<file path="src/rtl/pdu_input_conditioner.sv">
// Synchronizes and debounces the PDU front-panel inputs; optional step auto-repeat under PDU_STEP_AUTOREPEAT_EN.
// Latency DB_LIMIT+2 clk from raw change to output (+0/+1 sampling phase); no backpressure, outputs are levels.
module pdu_input_conditioner #(
   parameter int DB_LIMIT  = 1000000,
   parameter int REP_DELAY = 50000000,
   parameter int REP_HALF  = 10000000
) (
   input  logic       clk,
   input  logic       rst,
   input  logic       raw_run,
   input  logic       raw_step,
   input  logic       raw_valid,
   input  logic [4:0] raw_in,
   output logic       run,
   output logic       step,
   output logic       valid,
   output logic [4:0] in,
   output logic       in_chg
);

   localparam int NB = 8;
   localparam int CW = (DB_LIMIT > 1) ? $clog2(DB_LIMIT) : 1;
   localparam logic [CW-1:0] DB_MAX = CW'(DB_LIMIT - 1);

   // Channel packing: [7] run, [6] step, [5] valid, [4:0] in
   logic [NB-1:0] w_raw;
   logic [NB-1:0] r_sync1;
   logic [NB-1:0] r_sync2;
   logic [NB-1:0] r_stable;
   logic [NB-1:0] w_stable_nxt;
   logic [CW-1:0] r_cnt      [NB];
   logic [CW-1:0] w_cnt_nxt  [NB];
   logic          r_in_chg;
   logic          w_in_upd;

   assign w_raw = {raw_run, raw_step, raw_valid, raw_in};

   // A level is accepted only after DB_LIMIT consecutive mismatching samples;
   // any matching sample in between drops the count back to zero.
   always_comb begin
      w_stable_nxt = r_stable;
      for (int b = 0; b < NB; b++) begin
         w_cnt_nxt[b] = '0;
         if (r_sync2[b] != r_stable[b]) begin
            if (r_cnt[b] == DB_MAX) begin
               w_stable_nxt[b] = r_sync2[b];
            end else begin
               w_cnt_nxt[b] = r_cnt[b] + 1'b1;
            end
         end
      end
   end

   assign w_in_upd = |(w_stable_nxt[4:0] ^ r_stable[4:0]);

   always_ff @(posedge clk or posedge rst) begin
      if (rst) begin
         r_sync1  <= '0;
         r_sync2  <= '0;
         r_stable <= '0;
         r_in_chg <= 1'b0;
         for (int b = 0; b < NB; b++) begin
            r_cnt[b] <= '0;
         end
      end else begin
         r_sync1  <= w_raw;
         r_sync2  <= r_sync1;
         r_stable <= w_stable_nxt;
         r_in_chg <= w_in_upd;
         for (int b = 0; b < NB; b++) begin
            r_cnt[b] <= w_cnt_nxt[b];
         end
      end
   end

   assign run    = r_stable[7];
   assign valid  = r_stable[5];
   assign in     = r_stable[4:0];
   assign in_chg = r_in_chg;

`ifdef PDU_STEP_AUTOREPEAT_EN
   typedef enum logic [1:0] {
      ST_IDLE,
      ST_HELD,
      ST_REP_LO,
      ST_REP_HI
   } rep_state_t;

   localparam int TMAX = (REP_DELAY > REP_HALF) ? REP_DELAY : REP_HALF;
   localparam int TW   = (TMAX > 1) ? $clog2(TMAX) : 1;
   localparam logic [TW-1:0] DELAY_END = TW'(REP_DELAY - 1);
   localparam logic [TW-1:0] HALF_END  = TW'(REP_HALF - 1);

   rep_state_t    r_state;
   rep_state_t    w_state_nxt;
   logic [TW-1:0] r_tmr;
   logic [TW-1:0] w_tmr_nxt;

   // Driven from the next stable level so the FSM moves on the same edge the level does.
   always_comb begin
      w_state_nxt = r_state;
      w_tmr_nxt   = r_tmr + 1'b1;
      if (!w_stable_nxt[6]) begin
         w_state_nxt = ST_IDLE;
         w_tmr_nxt   = '0;
      end else begin
         case (r_state)
            ST_IDLE: begin
               w_state_nxt = ST_HELD;
               w_tmr_nxt   = '0;
            end
            ST_HELD: begin
               if (r_tmr == DELAY_END) begin
                  w_state_nxt = ST_REP_LO;
                  w_tmr_nxt   = '0;
               end
            end
            ST_REP_LO: begin
               if (r_tmr == HALF_END) begin
                  w_state_nxt = ST_REP_HI;
                  w_tmr_nxt   = '0;
               end
            end
            ST_REP_HI: begin
               if (r_tmr == HALF_END) begin
                  w_state_nxt = ST_REP_LO;
                  w_tmr_nxt   = '0;
               end
            end
            default: begin
               w_state_nxt = ST_IDLE;
               w_tmr_nxt   = '0;
            end
         endcase
      end
   end

   always_ff @(posedge clk or posedge rst) begin
      if (rst) begin
         r_state <= ST_IDLE;
         r_tmr   <= '0;
      end else begin
         r_state <= w_state_nxt;
         r_tmr   <= w_tmr_nxt;
      end
   end

   assign step = (r_state == ST_HELD) || (r_state == ST_REP_HI);
`else
   logic w_unused_rep;

   assign w_unused_rep = (REP_DELAY > 0) ^ (REP_HALF > 0);
   assign step         = r_stable[6];
`endif

endmodule

</file>
<file path="config.mk">
export PLATFORM = asap7
export DESIGN_NAME = pdu_input_conditioner
export DESIGN_NICKNAME = d
export VERILOG_FILES = /design/src/rtl/pdu_input_conditioner.sv
export SDC_FILE = /design/constraint.sdc
export NUM_CORES = 1
export LEC_CHECK = 0
export BUFFER_PORTS_ARGS = -buffer_cell BUFx2_ASAP7_75t_R
export CAP_MARGIN = 15
export CORE_MARGIN = 1.5
export CORE_UTILIZATION = 67
export CORNER = WC
export CTS_CLUSTER_SIZE = 30
export DETAILED_ROUTE_END_ITERATION = 6
export PLACE_DENSITY = 0.94
export SYNTH_ARGS = -nofsm -noshare
export SYNTH_HDL_FRONTEND = slang
export SYNTH_SLANG_ARGS = --single-unit
</file>
<file path="constraint.sdc">
# times in ps, capacitances in fF
create_clock -name clk -period 1710 [get_ports clk]
set_clock_uncertainty 20 [all_clocks]
set_input_delay 171 -clock clk [delete_from_list [all_inputs] [get_ports clk]]
set_output_delay 171 -clock clk [all_outputs]
set_load 0.5 [all_outputs]
</file>
Yosys cells after proc, flatten, opt, wreduce, memory -nomap -nowiden
Index checks and enable logic that the tools add are counted.
{ "totals": {"regBits": 185, "inputBits": 10, "out_inout_bits": 9, "wordCells": 70} }
{ "op_classes": {"add_sub_neg": 8, "eq_ne": 16, "n_mux": 26, "bitwise_logic": 1, "reduce_logical": 4} }
{ "ops": {"columns": ["op", "n"], "rows": [
  ["two-way mux 20 bit", 16],
  ["adder 20 x 1 -> 20 bit (second input constant)", 8],
  ["== test 20 bit (second input constant)", 8],
  ["two-way mux 1 bit", 10],
  ["!= test 1 bit", 8],
  ["AND reduction 2 bit", 3],
  ["OR reduction 5 bit", 1],
  ["bitwise XOR 5 bit", 1]
]} }

Logic depth before layout (Yosys ltp)
Gate-level depths: netlist (run 1).
{ "logic_depth": {"depth_word": 5, "mapped_depth": 8, "depth_no_buf": 5} }

Least setup slack after synthesis (run 1)
No wires, ideal clock.
{ "synth_path": {"path_type": "reg2reg", "start": "register r_cnt[100] (netlist name)", "end": "register r_cnt[116] (netlist name)", "setup_time_ps": 33.2, "arrival_ps": 469.4, "required_ps": 1656.8, "slack_ps": 1187.3, "stages_incl_launch_ff": 7, "path_buffers": 1, "period_less_slack_ps": 522.7, "path_cell_list": "DFFASRHQNx1 OR5x1 BUFx3 OR4x1 OR5x1 XOR2x2 AND2x4"} }
{ "synth_rtl": {"columns": ["element", "line", "rtl"], "rows": [
  ["start: declaration", "31", "logic [CW-1:0] r_cnt [NB];"],
  ["start signal: indexed assignment", "71", "r_cnt[b] <= w_cnt_nxt[b];"]
]} }

==> results.txt, run 1 <==
status -> completed
leading area contributor after synthesis -> DFFASRHQNx1
count of input and output buffers -> 18
largest family of logic cells by synthesized area -> simple AND/OR/NAND/NOR gates
hold endpoint -> r_sync1[1]$_DFF_PP0_
pin count of the biggest net entering global routing -> 73
CTS tree -> done
#FFs+latches synth -> 185
CP Capture Type -> register
FF-to-FF Start -> r_cnt[100]$_DFF_PP0_
Max IR drop VDD -> 0.0007904 V
share of the synthesized area in the top cell type -> 54.80%
share of layout cells above drive strength 1 -> 20.18%
unrepaired setup endpoints after global routing -> false
DRT iter0 DRCs -> 216
Antenna Nets Post-Route -> 0
critical path's slowest cell -> DFFASRHQNx1
H-tree depth -> 4
achievable frequency -> 1800 MHz
Worst EP required -> 1781 ps
Data arrival, critical path -> 627 ps
Tmin final -> 555.6 ps
Worst Tran Pin Value -> 268.4 ps
post-synthesis simple-gate area fraction -> 32.21%
Worst-Skew Late Latency -> 126 ps
clock sink total -> 185
Clock Path Buffers -> 2
post-synthesis sequential area ratio -> 54.80%
hold buffers post-CTS -> 0
XOR/XNOR Fraction of Synth Area -> 6.016%
largest cells by area after synthesis -> DFFASRHQNx1 (55%), AND3x1 (7.5%), NAND2x1 (6.2%)
fin cells -> 1111
Critical Path, Cell by Cell -> OR5x1, OR4x1, OR5x1, XOR2x2, AND2x4
Resized cells post-CTS -> 0
Worst Hold Depth -> 1
row cnt -> 50
cell count after synthesis -> 795
Post-Place Cells -> 1079
Crit Path Class -> reg2reg
Pins Over Slew Limit -> 0
Syn Std Cell Area -> 128.0 sq um
mean cell area of the mapped netlist -> 0.1610 sq um
synth unique cells -> 27
Starting Density -> 68.84%
setup violators final -> 0
reg-to-reg critical path endpoint -> r_cnt[116]$_DFF_PP0_
Synth Flop Type -> DFFASRHQNx1
Area Overhead vs Synth -> 12.38%
min-delay src -> raw_in[1]
r2r setup slk -> 1154 ps
vias in the first global route -> 7201
fin crit share -> 32.49%
Die W -> 16.82 um
setup ws final -> 1154 ps
final hold viol count -> 0
Post-CTS Setup Inserts -> 0
fillers -> 812
first-pass GRT wire length -> 3.228 mm
pre-CTS setup slack -> 1166 ps
wirelength, routed -> 1.917 mm
Core Box Area -> 185.9 sq um
YS warnings -> 1
CP startpoint kind -> register
Compound-Gate Fraction of Synth Area -> 4.227%
Residual DRC -> 0
Reg2Reg Depth -> 5
clock root buffer -> BUFx4
Total Routing Usage GR -> 8.370%
DR vias/cell -> 7.158
vias -> 7952
final RePlAce weighted congestion -> 0.5581
CP max FO -> 8
Synth async-reset ratio -> 100.0%
Worst slew margin -> 16.13%
Max-Cap Viols -> 0
Adder-Cell Fraction of Synth Area -> 0%
CP dominant cell by count -> OR5x1
I/O pins -> 19
Leakage -> 1382 nW
power per cell area -> 1031 mW/mm^2
delay of the slowest critical-path stage -> 117 ps
TritonCTS Buffers -> 17
Avg WL per Cell -> 1.725 um
# nets final -> 1008
post-DP HPWL -> 1.341 mm
Detailed Routing Iterations Pass 1 -> 4
Hold Path Class -> in2reg
chip height -> 16.82 um
clock slew at reported path FFs -> 27 ps
Congestion Overflow GR -> 0
Fin Setup TNS -> 0 ps
Pwr Total -> 0.1483 mW
ANT cells -> 0
die area -> 282.9 sq um
report_power, final:
group | leakage, nW | switching (mW) | internal (mW)
sequential | 349 | 0.00168 | 0.0597
combinational | 936 | 0.00658 | 0.00273
clock | 96.8 | 0.0370 | 0.0392
total | 1380 | 0.0453 | 0.102
cell type report:
cell class              count  area, sq um  area share [%]
clock buffers              20        3.820           2.656
clock inverters            12        1.123          0.7806
inverters                  43        1.925           1.338
multi-input cells         546        54.33           37.77
flip-flops and latches    185        70.13           48.76
well taps                 100        2.916           2.028
tie cells                 185        8.092           5.627
repair buffers             20        1.487           1.034
per-layer routing:
| layer | vias to the layer above | routed length [um] | track usage [%] | share of wire (%) |
|---|---|---|---|---|
| M4 | 25 | 196 | 2.327 | 10 |
| M2 | 4501 | 683 | 19.49 | 36 |
| M3 | 483 | 1016 | 17.57 | 53 |
| M1 | 2943 | - | - | - |
| M5 | 0 | 20 | 1.474 | 1.0 |
| M6 | 0 | 0 | 0 | 0 |
| M7 | - | 0 | 0 | 0 |
cells in the final DEF, fill, tap and decap left out, drive strengths merged:
cell type / netlist / final
DFFASRHQN: 185 / 185
TIEHI: 1 / 185
AND3: 115 / 115
NAND2: 91 / 91
OR3: 65 / 65
INV: 43 / 55
AND2: 50 / 50
XOR2: 42 / 42
BUF: 20 / 40
OR2: 37 / 37
OR4: 34 / 34
OAI21: 34 / 34
NOR2: 23 / 23
AND4: 13 / 13
OR5: 12 / 12
AND5: 9 / 9
OA21: 8 / 8
XNOR2: 6 / 6
OA211: 2 / 2
NOR3: 1 / 1
NAND3: 1 / 1
AOI21: 1 / 1
OAI22: 1 / 1
AO22: 1 / 1
how the worst max path moves through the flow:
stage	startpoint	endpoint	slack [ps]	cells after the start
floorplan	rst	in_chg$_DFF_PP0_	628	1
global placement	r_cnt[100]$_DFF_PP0_	r_cnt[116]$_DFF_PP0_	1170	5
detailed placement	r_cnt[100]$_DFF_PP0_	r_cnt[116]$_DFF_PP0_	1166	5
CTS	r_cnt[100]$_DFF_PP0_	r_cnt[116]$_DFF_PP0_	1159	5
global route	r_cnt[100]$_DFF_PP0_	r_cnt[116]$_DFF_PP0_	1145	5
finish	r_cnt[100]$_DFF_PP0_	r_cnt[116]$_DFF_PP0_	1154	5
per-stage QoR:
| step | utilization (%) | cell area (sq um) | hold slack [ps] |
|---|---|---|---|
| after global routing | 77.36 | 143.8 | 15.21 |
| after CTS | 77.36 | 143.8 | 21.01 |
| after global placement | 74.71 | 138.9 | 47.41 |
| after floorplan | - | 136.0 | 47.23 |
| after detailed placement | 74.71 | 138.9 | 48.76 |
| final | 77.36 | 143.8 | 23.91 |
sequential cells by signal (all words and copies together) (netlist names):
register	cells
r_cnt	160
r_sync1	8
r_sync2	8
in_chg	1
r_stable	8
kinds of logic after synthesis:
kind of cell              after synthesis
and+or+nand+nor                       451
DFF                                   185
buffers and inverters                  63
xor gates and xnor gates               48
AOI/OAI and AO/OA                      47
other                                   1
synth_stat cells (all sizes together), types with 2 or more instances:
| cell type | count |
|---|---|
| XOR2 | 42 |
| NAND2 | 91 |
| BUF | 20 |
| AND2 | 50 |
| OR5 | 12 |
| OR3 | 65 |
| AND5 | 9 |
| AND4 | 13 |
| OR2 | 37 |
| DFFASRHQN | 185 |
| OR4 | 34 |
| OAI21 | 34 |
| XNOR2 | 6 |
| OA211 | 2 |
| NOR2 | 23 |
| AND3 | 115 |
| OA21 | 8 |
| INV | 43 |
worst max-delay path: cells and delay by family, from the launching register on:
family / cells / cell delay (ps)
AND/OR/NAND/NOR: 4 / 324
flip-flops: 1 / 117
XOR/XNOR: 1 / 60
Power figures use the tool's default switching activity.
==> run 2, diff against run 1 <==
--- a/config.mk
+++ b/config.mk
@@ -5,14 +5,15 @@
 export SDC_FILE = /design/constraint.sdc
 export NUM_CORES = 1
 export LEC_CHECK = 0
+export ABC_AREA = 1
 export BUFFER_PORTS_ARGS = -buffer_cell BUFx2_ASAP7_75t_R
 export CAP_MARGIN = 15
 export CORE_MARGIN = 1.5
-export CORE_UTILIZATION = 67
+export CORE_UTILIZATION = 57
 export CORNER = WC
 export CTS_CLUSTER_SIZE = 30
 export DETAILED_ROUTE_END_ITERATION = 6
-export PLACE_DENSITY = 0.94
+export PLACE_DENSITY = 0.86
 export SYNTH_ARGS = -nofsm -noshare
 export SYNTH_HDL_FRONTEND = slang
 export SYNTH_SLANG_ARGS = --single-unit
==> constraint.sdc (replaced) <==
# times in ps, capacitances in fF
create_clock -name clk -period 481 [get_ports clk]
set_clock_uncertainty 20 [all_clocks]
set_input_delay 48.1 -clock clk [delete_from_list [all_inputs] [get_ports clk]]
set_output_delay 48.1 -clock clk [all_outputs]
set_load 0.5 [all_outputs]
==> run 2 against run 1 <==
Compared with the run above:
- synthesized cell count is 34% higher
- sequential share of layout area fell by 7.9 points
- design area rose by 19%
- sequential power grew to 3.5 times the previous value
- wire length rose by 19%
- critical endpoint is now r_cnt[118]$_DFF_PP0_
- highest routed layer unchanged
- worst setup slack got worse by 1100 ps
- power rose to 3.7 times the previous value
- clock power grew to 3.7 times the previous value
- count of clock-buffer cells in the layout stayed put
==> results.txt, run 2 <==
status -> completed
Crit Path Class -> reg2reg
vias -> 9478 (+19%)
TritonCTS Buffers -> 17 (unchanged)
clock sink total -> 185 (unchanged)
dpl cell area -> 162.9 sq um (+17%)
delay of the slowest critical-path stage -> 103 ps (-14 ps)
Critical Path, Cell by Cell -> OR3x1, NOR2x2, INVx3, NOR2x2, AOI21x1, INVx1, AOI21x1
Largest register FFs -> 160 (unchanged)
Total Routing Usage GR -> 7.782% (-0.59 points)
Tmin final -> 453.2 ps (-102.4 ps)
Worst EP required -> 554 ps (-1227 ps)
achievable frequency -> 2207 MHz (+23%)
Congestion Overflow GR -> 0 (unchanged)
CP Capture Type -> register
Fin Setup TNS -> 0 ps (unchanged)
Worst Tran Pin Value -> 231.7 ps (-36.67 ps)
Die W -> 19.22 um (+14%)
row cnt -> 59 (+18%)
# nets final -> 1338 (+33%)
clock power share -> 52.4% (+1.0 points)
power per cell area -> 3176 mW/mm^2 (+210%)
Core Box Area -> 258.1 sq um (+39%)
die area -> 369.5 sq um (+31%)
synth unique cells -> 33 (+22%)
Reg power frac -> 39.7% (-1.9 points)
Biggest register -> r_cnt
CTS tree -> done
FF-to-FF Start -> r_cnt[100]$_DFF_PP0_
leading area contributor after synthesis -> DFFASRHQNx1
Syn Std Cell Area -> 150.0 sq um (+17%)
Detailed Routing Iterations Pass 1 -> 4 (unchanged)
clock root buffer -> BUFx4
design area -> 171.6 sq um (+19%)
share of layout cells above drive strength 1 -> 18.87% (-1.3 points)
combinational power share -> 7.9% (+1.0 points)
setup violators final -> 0 (unchanged)
#FFs+latches synth -> 185 (unchanged)
mean cell area of the mapped netlist -> 0.1404 sq um (-13%)
H-tree depth -> 4 (unchanged)
post-synthesis sequential area ratio -> 46.75% (-8.0 points)
fin crit share -> 94.22% (+62 points)
Worst-Skew Late Latency -> 128 ps (+2 ps)
final RePlAce weighted congestion -> 0.5441 (-2.5%)
I/O pins -> 19 (unchanged)
Final Core Density -> 66.48% (-11 points)
unrepaired setup endpoints after global routing -> false
first-pass GRT wire length -> 3.973 mm (+23%)
post-DP HPWL -> 1.615 mm (+20%)
critical path's slowest cell -> DFFASRHQNx1
Starting Density -> 58.12% (-11 points)
DR vias/cell -> 6.496 (-9.2%)
setup ws final -> 27.81 ps (-1127 ps)
switching fraction of total power -> 32.34% (+1.8 points)
count of input and output buffers -> 18 (unchanged)
final hold viol count -> 0 (unchanged)
pin count of the biggest net entering global routing -> 53 (-27%)
pre-CTS setup slack -> 34.52 ps (-1132 ps)
Hold Path Class -> in2reg
cell count after synthesis -> 1068 (+34%)
CP startpoint kind -> register
Resized cells post-CTS -> 0 (unchanged)
Avg WL per Cell -> 1.562 um (-9.5%)
Synth Flop Type -> DFFASRHQNx1
Clock Path Buffers -> 2 (unchanged)
Data arrival, critical path -> 526 ps (-100 ps)
Max-Cap Viols -> 0 (unchanged)
YS warnings -> 1 (unchanged)
Worst slew margin -> 27.59% (+11 points)
Leakage -> 1602 nW (+16%)
NetSw -> 0.1762 mW (+290%)
CP max FO -> 7 (-1)
P_int -> 0.3671 mW (+260%)
min-delay src -> raw_in[4]
fillers -> 1274 (+57%)
Max IR drop VDD -> 0.001793 V (+130%)
Area Overhead vs Synth -> 14.38%
Critical path origin -> r_cnt[100]$_DFF_PP0_
DRT iter0 DRCs -> 186 (-14%)
Antenna Nets Post-Route -> 0 (unchanged)
ANT cells -> 0 (unchanged)
Pins Over Slew Limit -> 0 (unchanged)
vias in the first global route -> 9028 (+25%)
clock slew at reported path FFs -> 27 ps (about the same)
most frequent cells in the layout -> DFFASRHQNx1 (185), TIEHIx1 (185), INVx1 (160), NAND2x1 (152), NOR2x1 (118)
largest cells by area after synthesis -> DFFASRHQNx1 (47%), NAND2x1 (8.9%), NOR2x1 (6.9%)
share of the synthesized area in the top cell type -> 46.75% (-8.0 points)
synth cell count leaders -> DFFASRHQNx1 (185), INVx1 (161), NAND2x1 (152)
wirelength, routed -> 2.279 mm (+19%)
Residual DRC -> 0 (unchanged)
Synth async-reset ratio -> 100.0% (unchanged)
chip height -> 19.22 um (+14%)
top-count cell post-synth -> DFFASRHQNx1
==> run 2: cell types whose count changed in the layout (fill, tap and decap cells not counted), sizes merged, moves of 28 or more <==
cell and delta:
AOI21 +47, BUF +43, INV +124, NAND2 +76, NOR2 +114, OR3 -37
OR4 -28, XOR2 -33
==> run 2: worst paths after layout <==
| kind | to | cells after the start | slack [ps] |
|---|---|---|---|
| max | r_cnt[118]$_DFF_PP0_ | 7 | 28 |
| min | r_sync1[4]$_DFF_PP0_ | 5 | 5 |
| max reg2reg | r_cnt[118]$_DFF_PP0_ | 7 | 28 |
| min reg2reg | r_sync2[5]$_DFF_PP0_ | 1 | 43 |
| max in group asynchronous | r_cnt[18]$_DFF_PP0_ | 6 | 254 |
| min in group asynchronous | r_cnt[12]$_DFF_PP0_ | 5 | 10 |
==> run 2: through the flow <==
stage	power, mW	hold WS [ps]	cells
finish	0.5449	4.614	1459
global route	0.5614	0.1412	1459
CTS	0.5468	0.5316	1456
detailed placement	0.2601	35.03	1387
global placement	0.2594	34.83	1387
floorplan	0.2543	9.243	1252
==> run 2: area by class of cell <==
| class | count | area [sq um] | share of cell area [%] |
|---|---|---|---|
| tie | 185 | 8.092 | 4.717 |
| multi-input combinational | 706 | 71.72 | 41.80 |
| clock buffer | 20 | 3.849 | 2.244 |
| sequential | 185 | 70.13 | 40.88 |
| timing repair buffer | 63 | 4.753 | 2.770 |
| tap | 118 | 3.441 | 2.006 |
| inverter | 170 | 7.684 | 4.479 |
| clock inverter | 12 | 1.895 | 1.105 |
==> run 2: metal layers <==
layer / up-vias / wire [um] / global-route usage, %
M3: 358 / 1226 / 16.65
M4: 27 / 140 / 1.332
M2: 5365 / 876 / 18.17
M6: 0 / 0 / 0
M7: - / 0 / 0
M5: 0 / 35 / 1.762
M1: 3728 / - / -
==> run 2: what timing repair did <==
item                      in CTS  in global routing
hold buffers                  37                  3
setup buffers                  0                  0
hold endpoints to repair      90                  3
==> run 2: cell families after synthesis <==
kind of cell	count (synthesis)	share of synthesized area [%]
compound gates	131	9.458
other cells	1	0.02916
xor+xnor	13	1.400
buf+inv	176	5.404
simple gates	562	36.96
flops	185	46.75
==> run 2: power by group through the flow <==
stage	logic (mW)	registers, mW	clock network [mW]
2_1_floorplan	0.0331	0.221	0
3_3_place_gp	0.0380	0.221	0
3_5_place_dp	0.0385	0.222	0
4_1_cts	0.0424	0.216	0.288
5_1_grt	0.0462	0.217	0.299
6_report	0.0431	0.216	0.285
==> run 2: worst max-delay path: cells and delay by family (launching register included) <==
family,cells,cell delay (ps)
AND/OR/NAND/NOR,3,148
buffers and inverters,2,61
AO/OA/AOI/OAI,2,85
flip-flops,1,103
==> run 3, diff against run 2 <==
--- a/config.mk
+++ b/config.mk
@@ -9,11 +9,11 @@
 export BUFFER_PORTS_ARGS = -buffer_cell BUFx2_ASAP7_75t_R
 export CAP_MARGIN = 15
 export CORE_MARGIN = 1.5
-export CORE_UTILIZATION = 57
+export CORE_UTILIZATION = 63
 export CORNER = WC
 export CTS_CLUSTER_SIZE = 30
 export DETAILED_ROUTE_END_ITERATION = 6
-export PLACE_DENSITY = 0.86
+export PLACE_DENSITY = 0.82
 export SYNTH_ARGS = -nofsm -noshare
 export SYNTH_HDL_FRONTEND = slang
 export SYNTH_SLANG_ARGS = --single-unit
==> constraint.sdc (replaced) <==
# times in ps, capacitances in fF
create_clock -name clk -period 510 [get_ports clk]
set_clock_uncertainty 20 [all_clocks]
set_input_delay 51 -clock clk [delete_from_list [all_inputs] [get_ports clk]]
set_output_delay 51 -clock clk [all_outputs]
set_load 0.5 [all_outputs]
==> run 3 against run 2 <==
Compared with the run above:
- utilization is 6.8 points higher
- non-clock buffer count fell by 5
- clock power shrank 8.8%
- critical path depth decreased by 1
- sequential cell count stayed put
- die area fell by 8.1%
- largest cell class unchanged
- sequential share of layout area up 0.23 points
- hold slack improved by 1.9 ps
- worst setup slack improved by 27 ps
- cell count fell by 0.75%
==> results.txt, run 3 (synthesis gave the netlist of run 2 again) <==
Pins Over Slew Limit -> 0 (unchanged)
CP Capture Point -> r_cnt[106]$_DFF_PP0_
r2r setup slk -> 54 ps (+27 ps)
wirelength, routed -> 2.193 mm (-3.8%)
Residual DRC -> 0 (unchanged)
pre-CTS setup slack -> 64.69 ps (+30.17 ps)
M3 wire len -> 1.149 mm (-6.3%)
Reg2Reg Depth -> 6 (-1)
reg-to-reg critical path endpoint -> r_cnt[106]$_DFF_PP0_
Leakage -> 1591 nW (-0.66%)
chip height -> 18.43 um (-4.1%)
dpl cell area -> 162.8 sq um (about the same)
design area -> 170.6 sq um (-0.56%)
Resized cells post-CTS -> 0 (unchanged)
I/O pins -> 19 (unchanged)
DRT iter0 DRCs -> 204 (+9.7%)
clock root buffer -> BUFx4
first-pass GRT wire length -> 3.858 mm (-2.9%)
Worst slew margin -> 37.44% (+9.8 points)
pin count of the biggest net entering global routing -> 83 (+57%)
final hold viol count -> 0 (unchanged)
Data arrival, critical path -> 528 ps (about the same)
power per cell area -> 2953 mW/mm^2 (-7.0%)
Worst EP required -> 582 ps (+28 ps)
setup ws final -> 54.46 ps (+26.65 ps)
Area Overhead vs Synth -> 13.73%
Crit Path Class -> reg2reg
fin cells -> 1448 (-0.75%)
setup violators final -> 0 (unchanged)
FF-to-FF Start -> r_cnt[100]$_DFF_PP0_
Tmin final -> 455.5 ps (+2.347 ps)
status -> completed
post-DP HPWL -> 1.613 mm (-0.14%)
hold buffers post-CTS -> 34 (-8.1%)
CP max FO -> 7 (unchanged)
Total Routing Usage GR -> 8.124% (+0.34 points)
Biggest register -> r_cnt
clock slew at reported path FFs -> 27 ps (about the same)
Max IR drop VDD -> 0.002080 V (+16%)
Die W -> 18.43 um (-4.1%)
Pwr Total -> 0.5038 mW (-7.5%)
CP startpoint kind -> register
most frequent cells in the layout -> DFFASRHQNx1 (185), TIEHIx1 (185), INVx1 (160), NAND2x1 (152), NOR2x1 (118)
Worst Tran Pin Value -> 200.2 ps (-31.52 ps)
die area -> 339.7 sq um (-8.1%)
Core Box Area -> 232.7 sq um (-9.8%)
Congestion Overflow GR -> 0 (unchanged)
H-tree depth -> 4 (unchanged)
max layer used -> M5
Post-Place Cells -> 1382 (-0.36%)
Antenna Nets Post-Route -> 0 (unchanged)
CTS tree -> done
DR vias/cell -> 6.472 (-0.37%)
achievable frequency -> 2195 MHz (-0.52%)
Clock Path Buffers -> 2 (unchanged)
Worst-Skew Late Latency -> 125 ps (-3 ps)
share of layout cells above drive strength 1 -> 18.56% (-0.30 points)
Fin Setup TNS -> 0 ps (unchanged)
Largest register FFs -> 160 (unchanged)
unrepaired setup endpoints after global routing -> false
Starting Density -> 64.46% (+6.3 points)
Avg WL per Cell -> 1.515 um (-3.0%)
fillers -> 1186 (-6.9%)
vias in the first global route -> 8848 (-2.0%)
fin crit share -> 89.32% (-4.9 points)
Detailed Routing Iterations Pass 1 -> 4 (unchanged)
ANT cells -> 0 (unchanged)
# nets final -> 1333 (-0.37%)
clock sink total -> 185 (unchanged)
M4 WL -> 163 um (+16%)
vias -> 9372 (-1.1%)
M2 Wirelength -> 848 um (-3.2%)
TritonCTS Buffers -> 17 (unchanged)
CP Capture Type -> register
count of input and output buffers -> 18 (unchanged)
final RePlAce weighted congestion -> 0.5736 (+5.4%)
Post-CTS Setup Inserts -> 0 (unchanged)
Hold Path Class -> in2async
row cnt -> 56 (-5.1%)
Critical path origin -> r_cnt[100]$_DFF_PP0_
Max-Cap Viols -> 0 (unchanged)
run 3: report_power, final:
group	internal (mW)	switching, mW	total (mW)
clock	0.132	0.127	0.260
combinational	0.0117	0.0273	0.0401
sequential	0.199	0.00428	0.204
total	0.344	0.159	0.504
run 3: worst min path at each step:
| stage | startpoint | end | slack (ps) | cells after the start |
|---|---|---|---|---|
| after detailed placement | raw_valid | r_sync1[5]$_DFF_PP0_ | 38 | 1 |
| after CTS | raw_valid | r_sync1[5]$_DFF_PP0_ | 4 | 5 |
| after floorplan | raw_in[0] | r_sync1[0]$_DFF_PP0_ | 12 | 0 |
| after global placement | raw_in[2] | r_sync1[2]$_DFF_PP0_ | 38 | 1 |
| final | rst | r_sync1[5]$_DFF_PP0_ | 6 | 4 |
| after global routing | raw_valid | r_sync1[5]$_DFF_PP0_ | 4 | 5 |
run 3: per-stage QoR:
stage | util (%) | hold WS, ps
final | 73.31 | 6.468
after global routing | 73.31 | 4.392
after CTS | 73.31 | 4.040
after detailed placement | 69.94 | 37.92
after global placement | 69.94 | 37.74
after floorplan | - | 12.14
run 3: layout make-up:
class                   count  area, sq um  share of cell area [%]
multi-input cells         706        71.72                   42.04
flip-flops and latches    185        70.13                   41.11
tie cells                 185        8.092                   4.743
inverters                 170        7.655                   4.487
repair buffers             58        4.374                   2.564
clock buffers              21        3.893                   2.282
well taps                 112        3.266                   1.914
clock inverters            11        1.473                  0.8632
run 3: metal layers:
metal | up-vias | global-route usage [%]
M2 | 5190 | 19.52
M5 | 0 | 1.745
M4 | 27 | 1.342
M7 | - | 0
M1 | 3718 | -
M3 | 437 | 17.10
M6 | 0 | 0
run 3: critical path, cell delays in order, from the launching register on:
cell	delay, ps
DFFASRHQNx1	105
OR3x1	81
NOR2x2	52
INVx3	26
NOR2x2	19
AOI21x1	61
AND3x1	57
